**src/rtl/sprite_draw_scheduler_if.sv**
```systemverilog
// rtl/sprite_draw_scheduler_if.sv - signal bundle between frame timer/sprite FSMs and the draw scheduler
interface sprite_draw_scheduler_if #(
  parameter int N = 4
);
  logic           frame_start;
  logic [N-1:0]   req;
  logic [N-1:0]   done_in;
  logic [N-1:0]   plot_in;
  logic [9*N-1:0] x_in;
  logic [8*N-1:0] y_in;
  logic [3*N-1:0] colour_in;
  logic [N-1:0]   grant;
  logic [8:0]     x_out;
  logic [7:0]     y_out;
  logic [2:0]     colour_out;
  logic           plot_out;
  logic           busy;
  logic           frame_done;
  logic           overrun;
  logic           timeout_err;

  // Requester side: frame timer plus sprite plotters
  modport master (
    output frame_start, req, done_in, plot_in, x_in, y_in, colour_in,
    input  grant, x_out, y_out, colour_out, plot_out, busy, frame_done, overrun, timeout_err
  );

  // Scheduler side
  modport slave (
    input  frame_start, req, done_in, plot_in, x_in, y_in, colour_in,
    output grant, x_out, y_out, colour_out, plot_out, busy, frame_done, overrun, timeout_err
  );
endinterface

```
**src/rtl/sprite_draw_scheduler.sv**
```systemverilog
// rtl/sprite_draw_scheduler.sv - grants the VGA write port to sprite plotters in index order; SCHED_TIMEOUT_EN adds a grant watchdog
module sprite_draw_scheduler #(
  parameter int N       = 4,
  parameter int IDXW    = (N > 1) ? $clog2(N) : 1,
  parameter int TIMEOUT = 1023
) (
  input logic                    i_clk,
  input logic                    i_reset,
  sprite_draw_scheduler_if.slave bus
);

  localparam logic [1:0] S_IDLE = 2'd0;
  localparam logic [1:0] S_SCAN = 2'd1;
  localparam logic [1:0] S_DRAW = 2'd2;
  localparam logic [1:0] S_DONE = 2'd3;

  logic [1:0]      r_state;
  logic [N-1:0]    r_pending;
  logic [IDXW-1:0] r_idx;

  logic [IDXW-1:0] w_low_idx;
  logic [N-1:0]    w_low_mask;
  logic            w_done_sel;
  logic            w_plot_sel;
  logic [8:0]      w_x_sel;
  logic [7:0]      w_y_sel;
  logic [2:0]      w_colour_sel;
  logic            w_drawing;
  logic            w_timeout;
  logic [N-1:0]    w_grant;

  assign w_drawing = (r_state == S_DRAW);

  // Lowest set bit of the pending mask, scanned high-to-low so the lowest index wins
  always_comb begin
    w_low_idx  = '0;
    w_low_mask = '0;
    for (int i = N - 1; i >= 0; i--) begin
      if (r_pending[i]) begin
        w_low_idx     = IDXW'(i);
        w_low_mask    = '0;
        w_low_mask[i] = 1'b1;
      end
    end
  end

  // Pick the selected sprite's done/plot/coordinates; other sprites' bits are ignored
  always_comb begin
    w_done_sel   = 1'b0;
    w_plot_sel   = 1'b0;
    w_x_sel      = '0;
    w_y_sel      = '0;
    w_colour_sel = '0;
    for (int i = 0; i < N; i++) begin
      if (r_idx == IDXW'(i)) begin
        w_done_sel   = bus.done_in[i];
        w_plot_sel   = bus.plot_in[i];
        w_x_sel      = bus.x_in[9*i +: 9];
        w_y_sel      = bus.y_in[8*i +: 8];
        w_colour_sel = bus.colour_in[3*i +: 3];
      end
    end
  end

`ifdef SCHED_TIMEOUT_EN
  localparam int WDW = ($clog2(TIMEOUT + 1) > 10) ? $clog2(TIMEOUT + 1) : 10;

  logic [WDW-1:0] r_wdog;
  logic           r_timeout_err;

  // Counter equals the number of DRAW cycles already spent; this cycle makes it TIMEOUT
  assign w_timeout = w_drawing && (r_wdog == WDW'(TIMEOUT - 1));

  // Watchdog: restart on every grant, sticky error until reset or an accepted frame_start
  always_ff @(posedge i_clk) begin
    if (i_reset) begin
      r_wdog        <= '0;
      r_timeout_err <= 1'b0;
    end else begin
      if (r_state == S_IDLE && bus.frame_start)
        r_timeout_err <= 1'b0;
      if (r_state == S_SCAN)
        r_wdog <= '0;
      else if (w_drawing) begin
        r_wdog <= r_wdog + 1'b1;
        if (!w_done_sel && w_timeout)
          r_timeout_err <= 1'b1;
      end
    end
  end

  assign bus.timeout_err = r_timeout_err;
`else
  assign w_timeout       = 1'b0;
  assign bus.timeout_err = 1'b0;
`endif

  // Pass sequencer: latch requests, then serve each pending sprite once in ascending order
  always_ff @(posedge i_clk) begin
    if (i_reset) begin
      r_state   <= S_IDLE;
      r_pending <= '0;
      r_idx     <= '0;
    end else begin
      case (r_state)
        S_IDLE: begin
          if (bus.frame_start) begin
            r_pending <= bus.req;
            r_state   <= S_SCAN;
          end
        end
        S_SCAN: begin
          if (r_pending == '0) begin
            r_state <= S_DONE;
          end else begin
            r_idx     <= w_low_idx;
            r_pending <= r_pending & ~w_low_mask;
            r_state   <= S_DRAW;
          end
        end
        S_DRAW: begin
          if (w_done_sel || w_timeout)
            r_state <= S_SCAN;
        end
        default: r_state <= S_IDLE;
      endcase
    end
  end

  // One-hot grant decoded purely from registered state and index, so it cannot glitch
  always_comb begin
    w_grant = '0;
    for (int i = 0; i < N; i++)
      w_grant[i] = w_drawing && (r_idx == IDXW'(i));
  end

  assign bus.grant      = w_grant;
  assign bus.x_out      = w_drawing ? w_x_sel      : '0;
  assign bus.y_out      = w_drawing ? w_y_sel      : '0;
  assign bus.colour_out = w_drawing ? w_colour_sel : '0;
  assign bus.plot_out   = w_drawing && w_plot_sel;
  assign bus.busy       = (r_state != S_IDLE);
  assign bus.frame_done = (r_state == S_DONE);
  assign bus.overrun    = bus.frame_start && (r_state != S_IDLE);

endmodule

```
**src/flat_wrapper.sv**
```systemverilog
// flat-port wrapper written by rule: the top's interface ports become plain ports
module sprite_draw_scheduler_flat 
#(
  parameter int N       = 4,
  parameter int IDXW    = (N > 1) ? $clog2(N) : 1,
  parameter int TIMEOUT = 1023
)
  (i_clk, i_reset, bus_frame_start, bus_req, bus_done_in, bus_plot_in, bus_x_in, bus_y_in, bus_colour_in, bus_grant, bus_x_out, bus_y_out, bus_colour_out, bus_plot_out, bus_busy, bus_frame_done, bus_overrun, bus_timeout_err);
  sprite_draw_scheduler_if #(.N(N)) bus_i ();
  input logic i_clk;
  input logic i_reset;
  input wire logic [$bits(bus_i.frame_start)-1:0] bus_frame_start;
  input wire logic [$bits(bus_i.req)-1:0] bus_req;
  input wire logic [$bits(bus_i.done_in)-1:0] bus_done_in;
  input wire logic [$bits(bus_i.plot_in)-1:0] bus_plot_in;
  input wire logic [$bits(bus_i.x_in)-1:0] bus_x_in;
  input wire logic [$bits(bus_i.y_in)-1:0] bus_y_in;
  input wire logic [$bits(bus_i.colour_in)-1:0] bus_colour_in;
  output wire logic [$bits(bus_i.grant)-1:0] bus_grant;
  output wire logic [$bits(bus_i.x_out)-1:0] bus_x_out;
  output wire logic [$bits(bus_i.y_out)-1:0] bus_y_out;
  output wire logic [$bits(bus_i.colour_out)-1:0] bus_colour_out;
  output wire logic [$bits(bus_i.plot_out)-1:0] bus_plot_out;
  output wire logic [$bits(bus_i.busy)-1:0] bus_busy;
  output wire logic [$bits(bus_i.frame_done)-1:0] bus_frame_done;
  output wire logic [$bits(bus_i.overrun)-1:0] bus_overrun;
  output wire logic [$bits(bus_i.timeout_err)-1:0] bus_timeout_err;
  assign bus_i.frame_start = bus_frame_start;
  assign bus_i.req = bus_req;
  assign bus_i.done_in = bus_done_in;
  assign bus_i.plot_in = bus_plot_in;
  assign bus_i.x_in = bus_x_in;
  assign bus_i.y_in = bus_y_in;
  assign bus_i.colour_in = bus_colour_in;
  assign bus_grant = bus_i.grant;
  assign bus_x_out = bus_i.x_out;
  assign bus_y_out = bus_i.y_out;
  assign bus_colour_out = bus_i.colour_out;
  assign bus_plot_out = bus_i.plot_out;
  assign bus_busy = bus_i.busy;
  assign bus_frame_done = bus_i.frame_done;
  assign bus_overrun = bus_i.overrun;
  assign bus_timeout_err = bus_i.timeout_err;
  sprite_draw_scheduler #(.N(N), .IDXW(IDXW), .TIMEOUT(TIMEOUT)) u_core (.i_clk(i_clk), .i_reset(i_reset), .bus(bus_i));
endmodule
```
**config.mk**
```make
export PLATFORM = ihp-sg13g2
export DESIGN_NAME = sprite_draw_scheduler_flat
export DESIGN_NICKNAME = d
export VERILOG_FILES = /design/src/rtl/sprite_draw_scheduler_if.sv /design/src/rtl/sprite_draw_scheduler.sv /design/src/flat_wrapper.sv
export SDC_FILE = /design/constraint.sdc
export NUM_CORES = 1
export LEC_CHECK = 0
export BUFFER_PORTS_ARGS = -buffer_cell sg13g2_buf_2
export CAP_MARGIN = 20
export CORE_ASPECT_RATIO = 1.25
export CORE_MARGIN = 30
export CORE_UTILIZATION = 44
export CTS_CLUSTER_DIAMETER = 80
export DETAILED_ROUTE_END_ITERATION = 7
export PLACE_DENSITY = 0.89
export SLEW_MARGIN = 5
export SYNTH_ARGS = -nofsm -noshare
export SYNTH_HDL_FRONTEND = slang
export SYNTH_SLANG_ARGS = --single-unit
```
**constraint.sdc**
```tcl
create_clock -name i_clk -period 1.7 [get_ports i_clk]
set_input_delay 0.34 -clock i_clk [delete_from_list [all_inputs] [get_ports i_clk]]
set_output_delay 0.34 -clock i_clk [all_outputs]
set_load 0.005 [all_outputs]
```
-- Yosys cells after proc, flatten, opt, wreduce, memory -nomap -nowiden
Index checks and enable logic that the tools add are counted.
- add/sub/neg operators: 0
- $mul: 0
- divide/modulo/power cells: 0
- order comparisons: 0
- equal/unequal tests: 9
- shifts and indexed selects: 0
- mux-type cells: 38
- bitwise gates (word level): 3
- reduce and logical (&&, ||, !) cells: 14
- operators by type and width (kind ; count):
    $mux 9 ; 5
    $mux 8 ; 5
    $mux 4 ; 6
    $mux 3 ; 5
    $mux 2 ; 6
    $mux 1 ; 9
    $eq 2x2->1 const B ; 4
    $pmux 4 s2 ; 1
    $logic_and 1x1->1 ; 6
    $pmux 2 s3 ; 1
    $and 4x4->4 ; 1
    $eq 2x1->1 const B ; 2
    $logic_not 2->1 ; 2
    $logic_not 4->1 ; 1
    $ne 2x2->1 const B ; 2
    $not 4->4 ; 1
    $reduce_and 2->1 ; 2
    $reduce_bool 2->1 ; 2
    $reduce_and 3->1 ; 1
    $ne 2x1->1 const B ; 1
    $not 1->1 ; 1
- register bits: 8
- latch bits: 0
- memory bits (writable): 0
- memory bits (read-only): 0
- output and inout port bits: 29
- logic and storage cells: 67
- memories kept: 0

-- Longest topological paths before layout
Gate-level depths: netlist (run 1).
- word-level depth: 8
- gate-level depth with buffers: 5
- mapped depth without buffers: 4

-- Worst setup path after synthesis (run 1)
OpenSTA, ideal clock, no wires.
- path kind: register to output
- start point: register u_core.r_idx[1]
- end point: output bus_x_out[2]
- arrival: 0.666 ns
- data required time: 1.360 ns
- setup slack: 0.694 ns
- stages on the path, launching flop included: 5
- buffers on the path: 2
- cell sequence: dfrbpq_1 > buf_8 > buf_8 > mux4_1 > and2_1
- longest elaborated chain between the ends: 6
- elaborated cells between the ends (all ways): 9
- those cells by class: eq/ne (3); mux (5); reduce/logical (1)
- ends and longest elaborated chain (element ; line ; text):
    from (decl) ; sprite_draw_scheduler.sv:19 ; logic [IDXW-1:0] r_idx;
    from (signal assigned) ; sprite_draw_scheduler.sv:116 ; r_idx <= w_low_idx;
    $logic_not 2->1 ; sprite_draw_scheduler.sv:55 ; if (r_idx == IDXW'(i)) begin
    $mux 9 (3 in a row) ; sprite_draw_scheduler.sv:55 ;
    $mux 9 (*) ; sprite_draw_scheduler.sv:55 ;
    $mux 9 (*) ; sprite_draw_scheduler.sv:138 ; assign bus.x_out = w_drawing ? w_x_sel : '0;
    to (decl) ; flat_wrapper.sv:20 ; output wire logic [$bits(bus_i.x_out)-1:0] bus_x_out;
Mark *: on every way between the ends. The rest lies on a longest branch, timed or not.

-- Worst setup path in the final report (run 1)
- start point: register u_core.r_idx[1]
- end point: output bus_x_out[3]
Same word-level chain as after synthesis.

==> out/metrics.yaml, run 1 <==
postSynthCellCount: 116
post-dp-hpwl_um: 8180
yosys_warnings: 1
p_leak_uw: 0.118
tapCellCount: 0
worstPathArrival_ns: 1.16
multi_input_area_um2: 1460
ant_nets: 0
reg2reg_from: "u_core.r_idx[0]"
wl_per_cell_um: 35.6
grt_pass1_wl_um: 11500
cts_tree: "done"
power.density_nw_per_um2: 227
ys_ff_latch: 8
remaining_drc_errors: 0
route.metal3.wl_um: 4680
synthSimpleGateAreaFrac: 0.217
cts_buffers: 3
syn_to_final_growth_pct: 49.7
dr.pass1.iters: 4
clock_latency_ns: 0.16
cp_slowest_stage_delay_ns: 0.30
drv_cap: 0
syn_area_per_cell_um2: 18.3
hold_depth: 2
cpMaxStageDelayCell: "mux4_1"
critPathLaunchType: "register"
metal4RoutedLength_um: 91
path_class: "register to output pin"
overflow: 0
h-tree-depth: 1
clockBufferDepth: 2
hold_ws_ns: 0.325
max-vdd-ir-drop_v: 0.00201
layout-drive-gt1-share: 0.520
die_w_um: 122
die_h_um: 138
vias_per_cell: 5.50
place_congestion: 0.670
path_cells: "buf_1 -> mux4_1 -> and2_1 -> buf_2"
max_freq_mhz: 666
seqCellArea_um2: 392
fin_crit_ns: 1.50
pwr-share-comb: 0.450
p_seq_frac: 0.406
rrSetupSlack_ns: 0.61
io_pins: 124
dp_slack_ns: 0.385
nets: 345
place_inst: 245
die_area_um2: 16800
wl_um: 8840
p_int_uw: 542
vias: 1363
min-delay-start: "u_core.r_state[1]"
rsz0062_at_grt: "no"
final.setup.worst_slack_ns: 0.198
cts-resized-gates: 0
hold_viol_final: 0
fillCellCount: 237
tns_ns: 0
ys_types: 23
synthXorXnorAreaFrac: 0
tightest_slew_ns: 0.262
antenna_found_initial: 0
netlist_area_um2: 2130
metal2_length_um: 4070
finalMaxSlewViolations: 0
muxShareOfSynthArea: 0.394
yosysSeqAreaShare: 0.184
root_buffer: "buf_4"
p_sw_frac: 0.249
p_switching_uw: 179
reg2reg_depth: 4
grt_util_all_layers: 0.0665
rows: 20
ctsHoldBuffers: 0
clock_sinks: 8
fin_crit_sh: 0.883
setup_viol: 0
clkTransAtPathRegs_ns: 0.04
crit_required_ns: 1.36
cp-end-kind: "output pin"
crit_family: "buffers and inverters"
finClkSkew_ns: 0.00272
drt_iter0_drc: 67
whs_endpoint: "u_core.r_state[0]"
hold_path.class: "register to register"
slew-limit-headroom: 0.896
critical_path.n_buffers_inverters: 2
synth_comb_area_leader: "multiplexers"
coreArea_um2: 4680
synth_compound_area_frac: 0.0776
pwr-share-clk: 0.144
fin_cells: 248
start_util: 0.454
portBuffers: 122
grt_pass1_vias: 1335
outcome: "complete, no violations"
diodes: 0
crit_fanout: 7
cts_setup_buffers: 0
drv_fanout: 0
timing.rr.end: "u_core.r_state[1]"
grt_max_degree: 9
## synthesized netlist by cell type
cell type | instances | area (µm²)
a22oi_1 | 1 | 10.8
and3_1 | 2 | 25.4
buf_1 | 1 | 7.26
nor2_1 | 3 | 21.8
or2_1 | 1 | 9.07
buf_8 | 4 | 94.3
dfrbpq_1 | 8 | 392
nand2b_1 | 4 | 36.3
mux4_1 | 22 | 838
buf_2 | 4 | 36.3
nor2_2 | 1 | 10.9
tielo | 1 | 7.26
nand2_1 | 3 | 21.8
nor2b_2 | 1 | 12.7
nor2b_1 | 5 | 45.4
tiehi | 1 | 7.26
inv_1 | 5 | 27.2
o21ai_1 | 5 | 45.4
a21oi_1 | 12 | 109
or4_1 | 1 | 14.5
and2_1 | 23 | 209
nor3_1 | 6 | 54.4
buf_16 | 2 | 90.7
## cells by family (layout without fill, tap and decap cells)
family                 after synthesis  after routing
DFF                                  8              8
buffers and inverters               16            141
muxes                               22             22
and+or+nand+nor                     50             50
AOI/OAI and AO/OA                   18             18
other                                2              9
## layer usage
| metal | share of wire | global-route usage | up-vias |
|---|---|---|---|
| Metal4 | 0.010 | 0 | 2 |
| Metal1 | - | - | 712 |
| Metal2 | 0.46 | 0.148 | 620 |
| Metal5 | 0.00034 | 0 | - |
| Metal3 | 0.53 | 0.120 | 29 |
## worst max path at each step
stage | slack [ns] | cells after the start | endpoint | from
2_1_floorplan | 0.69 | 4 | bus_x_out[2] | u_core.r_idx[1]
3_3_place_gp | 0.40 | 4 | bus_x_out[3] | u_core.r_idx[1]
3_5_place_dp | 0.39 | 4 | bus_x_out[3] | u_core.r_idx[1]
4_1_cts | 0.20 | 4 | bus_x_out[3] | u_core.r_idx[1]
5_1_grt | 0.15 | 4 | bus_x_out[7] | u_core.r_idx[1]
6_report | 0.20 | 4 | bus_x_out[3] | u_core.r_idx[1]
## cell usage in the layout (no fill, tap or decap)
cell | synthesis | final
buf_4 | 0 | 3
nor3_1 | 6 | 6
nand2b_1 | 4 | 4
nor2_1 | 3 | 3
tiehi | 1 | 8
nor2b_2 | 1 | 1
dfrbpq_1 | 8 | 8
inv_1 | 5 | 5
tielo | 1 | 1
buf_1 | 1 | 9
nand2_1 | 3 | 3
nor2_2 | 1 | 1
nor2b_1 | 5 | 5
mux4_1 | 22 | 22
a21oi_1 | 12 | 12
or2_1 | 1 | 1
buf_2 | 4 | 124
and2_1 | 23 | 23
or4_1 | 1 | 1
and3_1 | 2 | 2
o21ai_1 | 5 | 5
a22oi_1 | 1 | 1
## through the flow
stage               cell area (µm²)  power (µW)  utilization
finish                         3180         721        0.680
global route                   3180         755        0.680
CTS                            3180         723        0.680
detailed placement             3140         617        0.671
global placement               3140         610        0.671
floorplan                      2180         511            -
## registers in the layout, summed over array words and instances, names as in the netlist
register	flops
u_core.r_pending	4
u_core.r_idx	2
u_core.r_state	2
## final cells by class
| class | count | area share |
|---|---|---|
| sequential | 8 | 0.123 |
| clock buffer | 3 | 0.0137 |
| inverter | 5 | 0.00855 |
| timing repair buffer | 133 | 0.374 |
| tie | 9 | 0.0205 |
| multi-input combinational | 90 | 0.460 |
## power by group through the flow
stage	sequential (µW)	combinational (µW)	clock, µW
2_1_floorplan	288	223	0
3_3_place_gp	295	315	0
3_5_place_dp	295	322	0
4_1_cts	293	322	108
5_1_grt	295	345	115
6_report	293	325	104
## worst min-delay path, stage by stage (launching register included)
cell and delay, ns:
dfrbpq_1 0.19, nand2_1 0.04, a21oi_1 0.06
Note: power is estimated with default switching activity, not from simulation.
==> run 2, diff against run 1 <==
--- a/config.mk
+++ b/config.mk
@@ -13,6 +13,7 @@
 export CTS_CLUSTER_DIAMETER = 80
 export DETAILED_ROUTE_END_ITERATION = 7
 export PLACE_DENSITY = 0.89
+export SETUP_SLACK_MARGIN = 0.5
 export SLEW_MARGIN = 5
 export SYNTH_ARGS = -nofsm -noshare
 export SYNTH_HDL_FRONTEND = slang
==> out/metrics.yaml, run 2 (synthesis gave the netlist of run 1 again) <==
root_buffer: "buf_4"  # unchanged
coreArea_um2: 4680  # unchanged
outcome: "complete, no violations"  # unchanged
pwr-share-comb: 0.464  # was 0.450
syn_to_final_growth_pct: 55.8  # was 49.7%
wl_um: 9470  # was 8840 µm
hold_path.class: "register to register"  # unchanged
remaining_drc_errors: 0  # unchanged
reg2reg_depth: 4  # unchanged
dpl-instance-area_um2: 3140  # unchanged
ctsHoldBuffers: 0  # unchanged
portBuffers: 122  # unchanged
crit_required_ns: 1.36  # about the same
slew-limit-headroom: 0.933  # was 0.896
vias: 1421  # was 1,363
hold_viol_final: 0  # unchanged
place_congestion: 0.670  # unchanged
pwr-share-clk: 0.139  # was 0.144
start_util: 0.454  # unchanged
startpoint: "u_core.r_idx[1]"  # unchanged
grt_max_degree: 9  # unchanged
ant_nets: 0  # unchanged
die_area_um2: 16800  # unchanged
grt_pass1_vias: 1382  # was 1,335
max_freq_mhz: 790  # was 666 MHz
cp-end-kind: "output pin"  # unchanged
tightest_slew_ns: 0.168  # was 0.262 ns
finClkSkew_ns: 0.00300  # was 0.00272 ns
h-tree-depth: 1  # unchanged
cts_tree: "done"  # unchanged
rows: 20  # unchanged
layout-drive-gt1-share: 0.571  # was 0.520
crit_fanout: 8  # was 7
drv_fanout: 0  # unchanged
whs_endpoint: "u_core.r_state[0]"  # unchanged
antenna_found_initial: 0  # unchanged
post-dp-hpwl_um: 8180  # unchanged
clock_latency_ns: 0.16  # about the same
clockBufferDepth: 2  # unchanged
drt_iter0_drc: 60  # was 67
nets: 349  # was 345
reg2reg_from: "u_core.r_idx[0]"  # unchanged
overflow: 0  # unchanged
die_h_um: 138  # unchanged
p_leak_uw: 0.115  # was 0.118 µW
mostFrequentLayoutCells: "buf_2, and2_1, mux4_1"  # unchanged
path_class: "register to output pin"  # unchanged
rrSetupSlack_ns: 0.69  # was 0.61 ns
p_sw_frac: 0.252  # was 0.249
worstPathArrival_ns: 0.93  # was 1.16 ns
hold_ws_ns: 0.322  # was 0.325 ns
fin_crit_sh: 0.745  # was 0.883
setup_viol: 0  # unchanged
power.density_nw_per_um2: 226  # was 227 nW/µm²
grt_util_all_layers: 0.0711  # was 0.0665
cts_buffers: 3  # unchanged
wl_per_cell_um: 37.6  # was 35.6 µm
final_common_cell: "buf_2"  # unchanged
grt_pass1_wl_um: 12200  # was 11,500 µm
hold_depth: 2  # unchanged
diodes: 0  # unchanged
io_pins: 124  # unchanged
clkTransAtPathRegs_ns: 0.04  # about the same
fin_area_um2: 3310  # was 3180 µm²
drv_cap: 0  # unchanged
fin_crit_ns: 1.27  # was 1.50 ns
critPathLaunchType: "register"  # unchanged
regMostFlops: "u_core.r_pending"  # unchanged
p_seq_frac: 0.397  # was 0.406
timing.rr.end: "u_core.r_state[1]"  # unchanged
rsz0062_at_grt: "yes"  # was no
max-vdd-ir-drop_v: 0.00275  # was 0.00201 V
finalMaxSlewViolations: 0  # unchanged
tapCellCount: 0  # unchanged
p_switching_uw: 189  # was 179 µW
min-delay-start: "u_core.r_state[1]"  # unchanged
tns_ns: 0  # unchanged
vias_per_cell: 5.64  # was 5.50
dr.pass1.iters: 4  # unchanged
fin_total_pwr_uw: 749  # was 721 µW
largest_reg_flops: 4  # unchanged
clock_sinks: 8  # unchanged
p_int_uw: 560  # was 542 µW
top_regs: "u_core.r_pending (4), u_core.r_idx (2), u_core.r_state (2)"  # unchanged
die_w_um: 122  # unchanged
==> run 2: changes by cell type in the layout (fill, tap and decap cells not counted), sizes merged <==
cell / delta
buf: +4
==> run 2: worst max path at each step <==
stage              endpoint  slack (ns)  depth (start not counted)
3_3_place_gp   bus_x_out[3]        0.40                          4
6_report       bus_y_out[0]        0.43                          4
4_1_cts        bus_y_out[0]        0.43                          4
5_1_grt        bus_x_out[2]        0.39                          4
2_1_floorplan  bus_x_out[2]        0.69                          4
3_5_place_dp   bus_x_out[3]        0.39                          4
==> run 2: power by group through the flow <==
stage	clock [µW]	sequential, µW	combinational [µW]
floorplan	0	288	223
global placement	0	295	315
detailed placement	0	295	322
CTS	108	295	337
global route	115	298	369
finish	104	297	348
==> run 2: worst max-delay path, cell delays in order, from the launching register on <==
cell	delay, ns
dfrbpq_2	0.24
buf_8	0.12
mux4_1	0.24
and2_1	0.09
buf_2	0.08
==> run 2: area by class of cell <==
| type | count | area, µm² |
|---|---|---|
| tie cells | 9 | 65.3 |
| multi-input cells | 90 | 1470 |
| inverters | 5 | 27.2 |
| repair buffers | 137 | 1310 |
| fillers | 219 | 1370 |
| clock buffers | 3 | 43.5 |
| flip-flops and latches | 8 | 399 |
==> run 2: metrics by stage <==
| stage | utilization | setup WS [ns] | instances |
|---|---|---|---|
| final | 0.708 | 0.434 | 252 |
| after floorplan | - | 0.694 | 123 |
| after CTS | 0.703 | 0.427 | 252 |
| after detailed placement | 0.671 | 0.385 | 245 |
| after global routing | 0.708 | 0.395 | 252 |
| after global placement | 0.671 | 0.398 | 245 |
==> run 2: timing repair <==
| action | 4_1_cts | 5_1_grt |
|---|---|---|
| pin swaps | 0 | 1 |
| gates resized for setup | 19 | 5 |
| endpoints found under the setup margin | 23 | 25 |
| setup buffers | 4 | 0 |
==> run 2: metal layers <==
layer / vias to the layer above / global-route usage / wire length [µm]
Metal1: 722 / - / -
Metal2: 654 / 0.160 / 4300
Metal3: 43 / 0.123 / 4870
Metal4: 2 / 0.00404 / 294
Metal5: - / 0 / 4
==> run 3, diff against run 2 <==
--- a/config.mk
+++ b/config.mk
@@ -9,10 +9,10 @@
 export CAP_MARGIN = 20
 export CORE_ASPECT_RATIO = 1.25
 export CORE_MARGIN = 30
-export CORE_UTILIZATION = 44
+export CORE_UTILIZATION = 41
 export CTS_CLUSTER_DIAMETER = 80
 export DETAILED_ROUTE_END_ITERATION = 7
-export PLACE_DENSITY = 0.89
+export PLACE_DENSITY = 0.83
 export SETUP_SLACK_MARGIN = 0.5
 export SLEW_MARGIN = 5
 export SYNTH_ARGS = -nofsm -noshare
==> constraint.sdc (replaced) <==
create_clock -name i_clk -period 1.3 [get_ports i_clk]
set_input_delay 0.26 -clock i_clk [delete_from_list [all_inputs] [get_ports i_clk]]
set_output_delay 0.26 -clock i_clk [all_outputs]
set_load 0.005 [all_outputs]
==> out/metrics.yaml, run 3 (synthesis gave the netlist of run 1 again) <==
outcome: "complete, no violations"  # unchanged
worstPathArrival_ns: 0.95  # was 0.93 ns
pwr-share-clk: 0.140  # was 0.139
die_h_um: 141  # was 138 µm
finClkSkew_ns: 0.000496  # was 0.00300 ns
die_area_um2: 17500  # was 16,800 µm²
pwr-share-comb: 0.494  # was 0.464
root_buffer: "buf_4"  # unchanged
finalMaxSlewViolations: 0  # unchanged
mostFrequentLayoutCells: "buf_2, mux4_1, and2_1"  # was buf_2, and2_1, mux4_1
timing.rr.end: "u_core.r_pending[0]"  # was u_core.r_state[1]
portBuffers: 122  # unchanged
fin_util: 0.701  # was 0.708
grt_pass1_vias: 1355  # was 1,382
wl_per_cell_um: 34.0  # was 37.6 µm
max-vdd-ir-drop_v: 0.00428  # was 0.00275 V
startpoint: "u_core.r_idx[1]"  # unchanged
clockBufferDepth: 2  # unchanged
max_freq_mhz: 827
regMostFlops: "u_core.r_pending"  # unchanged
fin_crit_ns: 1.21
final_common_cell: "buf_2"  # unchanged
drv_fanout: 0  # unchanged
hold_viol_final: 0  # unchanged
drv_cap: 0  # unchanged
tightest_slew_ns: 0.138  # was 0.168 ns
vias_per_cell: 5.29  # was 5.64
coreArea_um2: 5070  # was 4680 µm²
top_regs: "u_core.r_pending (4), u_core.r_idx (2), u_core.r_state (2)"  # unchanged
reg2reg_from: "u_core.r_state[1]"  # was u_core.r_idx[0]
rrSetupSlack_ns: 0.32  # was 0.69 ns
clkTransAtPathRegs_ns: 0.04  # about the same
largest_reg_flops: 4  # unchanged
path_class: "register to output pin"  # unchanged
route.metal3.wl_um: 4450  # was 4870 µm
slew-limit-headroom: 0.945  # was 0.933
die_w_um: 124  # was 122 µm
place_inst: 248  # was 245
overflow: 0  # unchanged
layout-drive-gt1-share: 0.601  # was 0.571
p_switching_uw: 269  # was 189 µW
diodes: 0  # unchanged
remaining_drc_errors: 0  # unchanged
grt_pass1_wl_um: 11600  # was 12,200 µm
clock_latency_ns: 0.16  # about the same
io_pins: 124  # unchanged
critPathLaunchType: "register"  # unchanged
rsz0062_at_grt: "yes"  # unchanged
start_util: 0.420  # was 0.454
metal2_length_um: 4550  # was 4300 µm
rows: 21  # was 20
dr.pass1.iters: 4  # unchanged
power.density_nw_per_um2: 296  # was 226 nW/µm²
cp-end-kind: "output pin"  # unchanged
top_layer_used: "Metal4"  # was Metal5
whs_endpoint: "u_core.r_pending[3]"  # was u_core.r_state[0]
fin_cells: 268  # was 252
syn_to_final_growth_pct: 67.2  # was 55.8%
metal4RoutedLength_um: 116  # was 294 µm
post-dp-hpwl_um: 7950  # was 8180 µm
clock_sinks: 8  # unchanged
tns_ns: 0  # unchanged
crit_required_ns: 1.04  # was 1.36 ns
ant_nets: 0  # unchanged
p_sw_frac: 0.256  # was 0.252
nets: 364  # was 349
grt_max_degree: 9  # unchanged
reg2reg_depth: 8  # was 4
p_seq_frac: 0.366  # was 0.397
cts_buffers: 3  # unchanged
cts_tree: "done"  # unchanged
p_int_uw: 783  # was 560 µW
fin_crit_sh: 0.930
p_leak_uw: 0.127  # was 0.115 µW
tapCellCount: 0  # unchanged
crit_fanout: 5  # was 8
place_congestion: 0.632  # was 0.670
vias: 1417  # was 1,421
wl_um: 9120  # was 9470 µm
hold_path.class: "input port to register"  # was register to register
min-delay-start: "bus_req[3]"  # was u_core.r_state[1]
hold_depth: 3  # was 2
h-tree-depth: 1  # unchanged
grt_util_all_layers: 0.0645  # was 0.0711
setup_viol: 0  # unchanged
antenna_found_initial: 0  # unchanged
drt_iter0_drc: 47  # was 60
-- run 3: cell types whose count changed in the layout (fill, tap and decap cells not counted), sizes merged --
cell | previous run | this run
buf | 140 | 156
-- run 3: through the flow --
stage	area, µm²	setup WS, ns	power, µW	hold slack [ns]
floorplan	2220	0.381	679	0.285
global placement	3170	0.190	801	0.335
detailed placement	3170	0.176	810	0.341
CTS	3410	0.124	1010	0.269
global route	3550	0.0531	1100	0.270
finish	3550	0.0914	1050	0.269
-- run 3: worst max path at each step --
stage / to / slack (ns)
3_5_place_dp: bus_x_out[8] / 0.18
4_1_cts: bus_x_out[4] / 0.12
5_1_grt: bus_grant[2] / 0.05
6_report: bus_grant[2] / 0.09
3_3_place_gp: bus_x_out[8] / 0.19
2_1_floorplan: bus_colour_out[1] / 0.38
-- run 3: final cells by class --
class	count	area (µm²)
multi-input combinational	90	1530
fill	243	1510
timing repair buffer	152	1480
sequential	8	399
tie	9	65.3
clock buffer	4	50.8
inverter	5	27.2
-- run 3: worst max-delay path, cell delays in order (launching register included) --
cell	delay, ns
dfrbpq_2	0.24
buf_1	0.12
buf_2	0.12
inv_1	0.06
nor3_1	0.13
buf_2	0.12
-- run 3: per-layer routing --
layer | GRT usage | up-vias
Metal5 | 0 | -
Metal4 | 0 | 0
Metal3 | 0.115 | 31
Metal2 | 0.147 | 631
Metal1 | - | 755
-- run 3: power groups by stage --
stage	clock, µW	sequential, µW	combinational [µW]
2_1_floorplan	0	377	302
6_report	148	385	520
4_1_cts	151	385	472
3_5_place_dp	0	388	422
5_1_grt	164	387	547
3_3_place_gp	0	387	414
-- run 3: repair_timing --
item	4_1_cts	5_1_grt
pin swaps	3	11
setup buffers	6	10
setup endpoints to repair	35	36
resized for setup	30	11
hold buffers	0	0
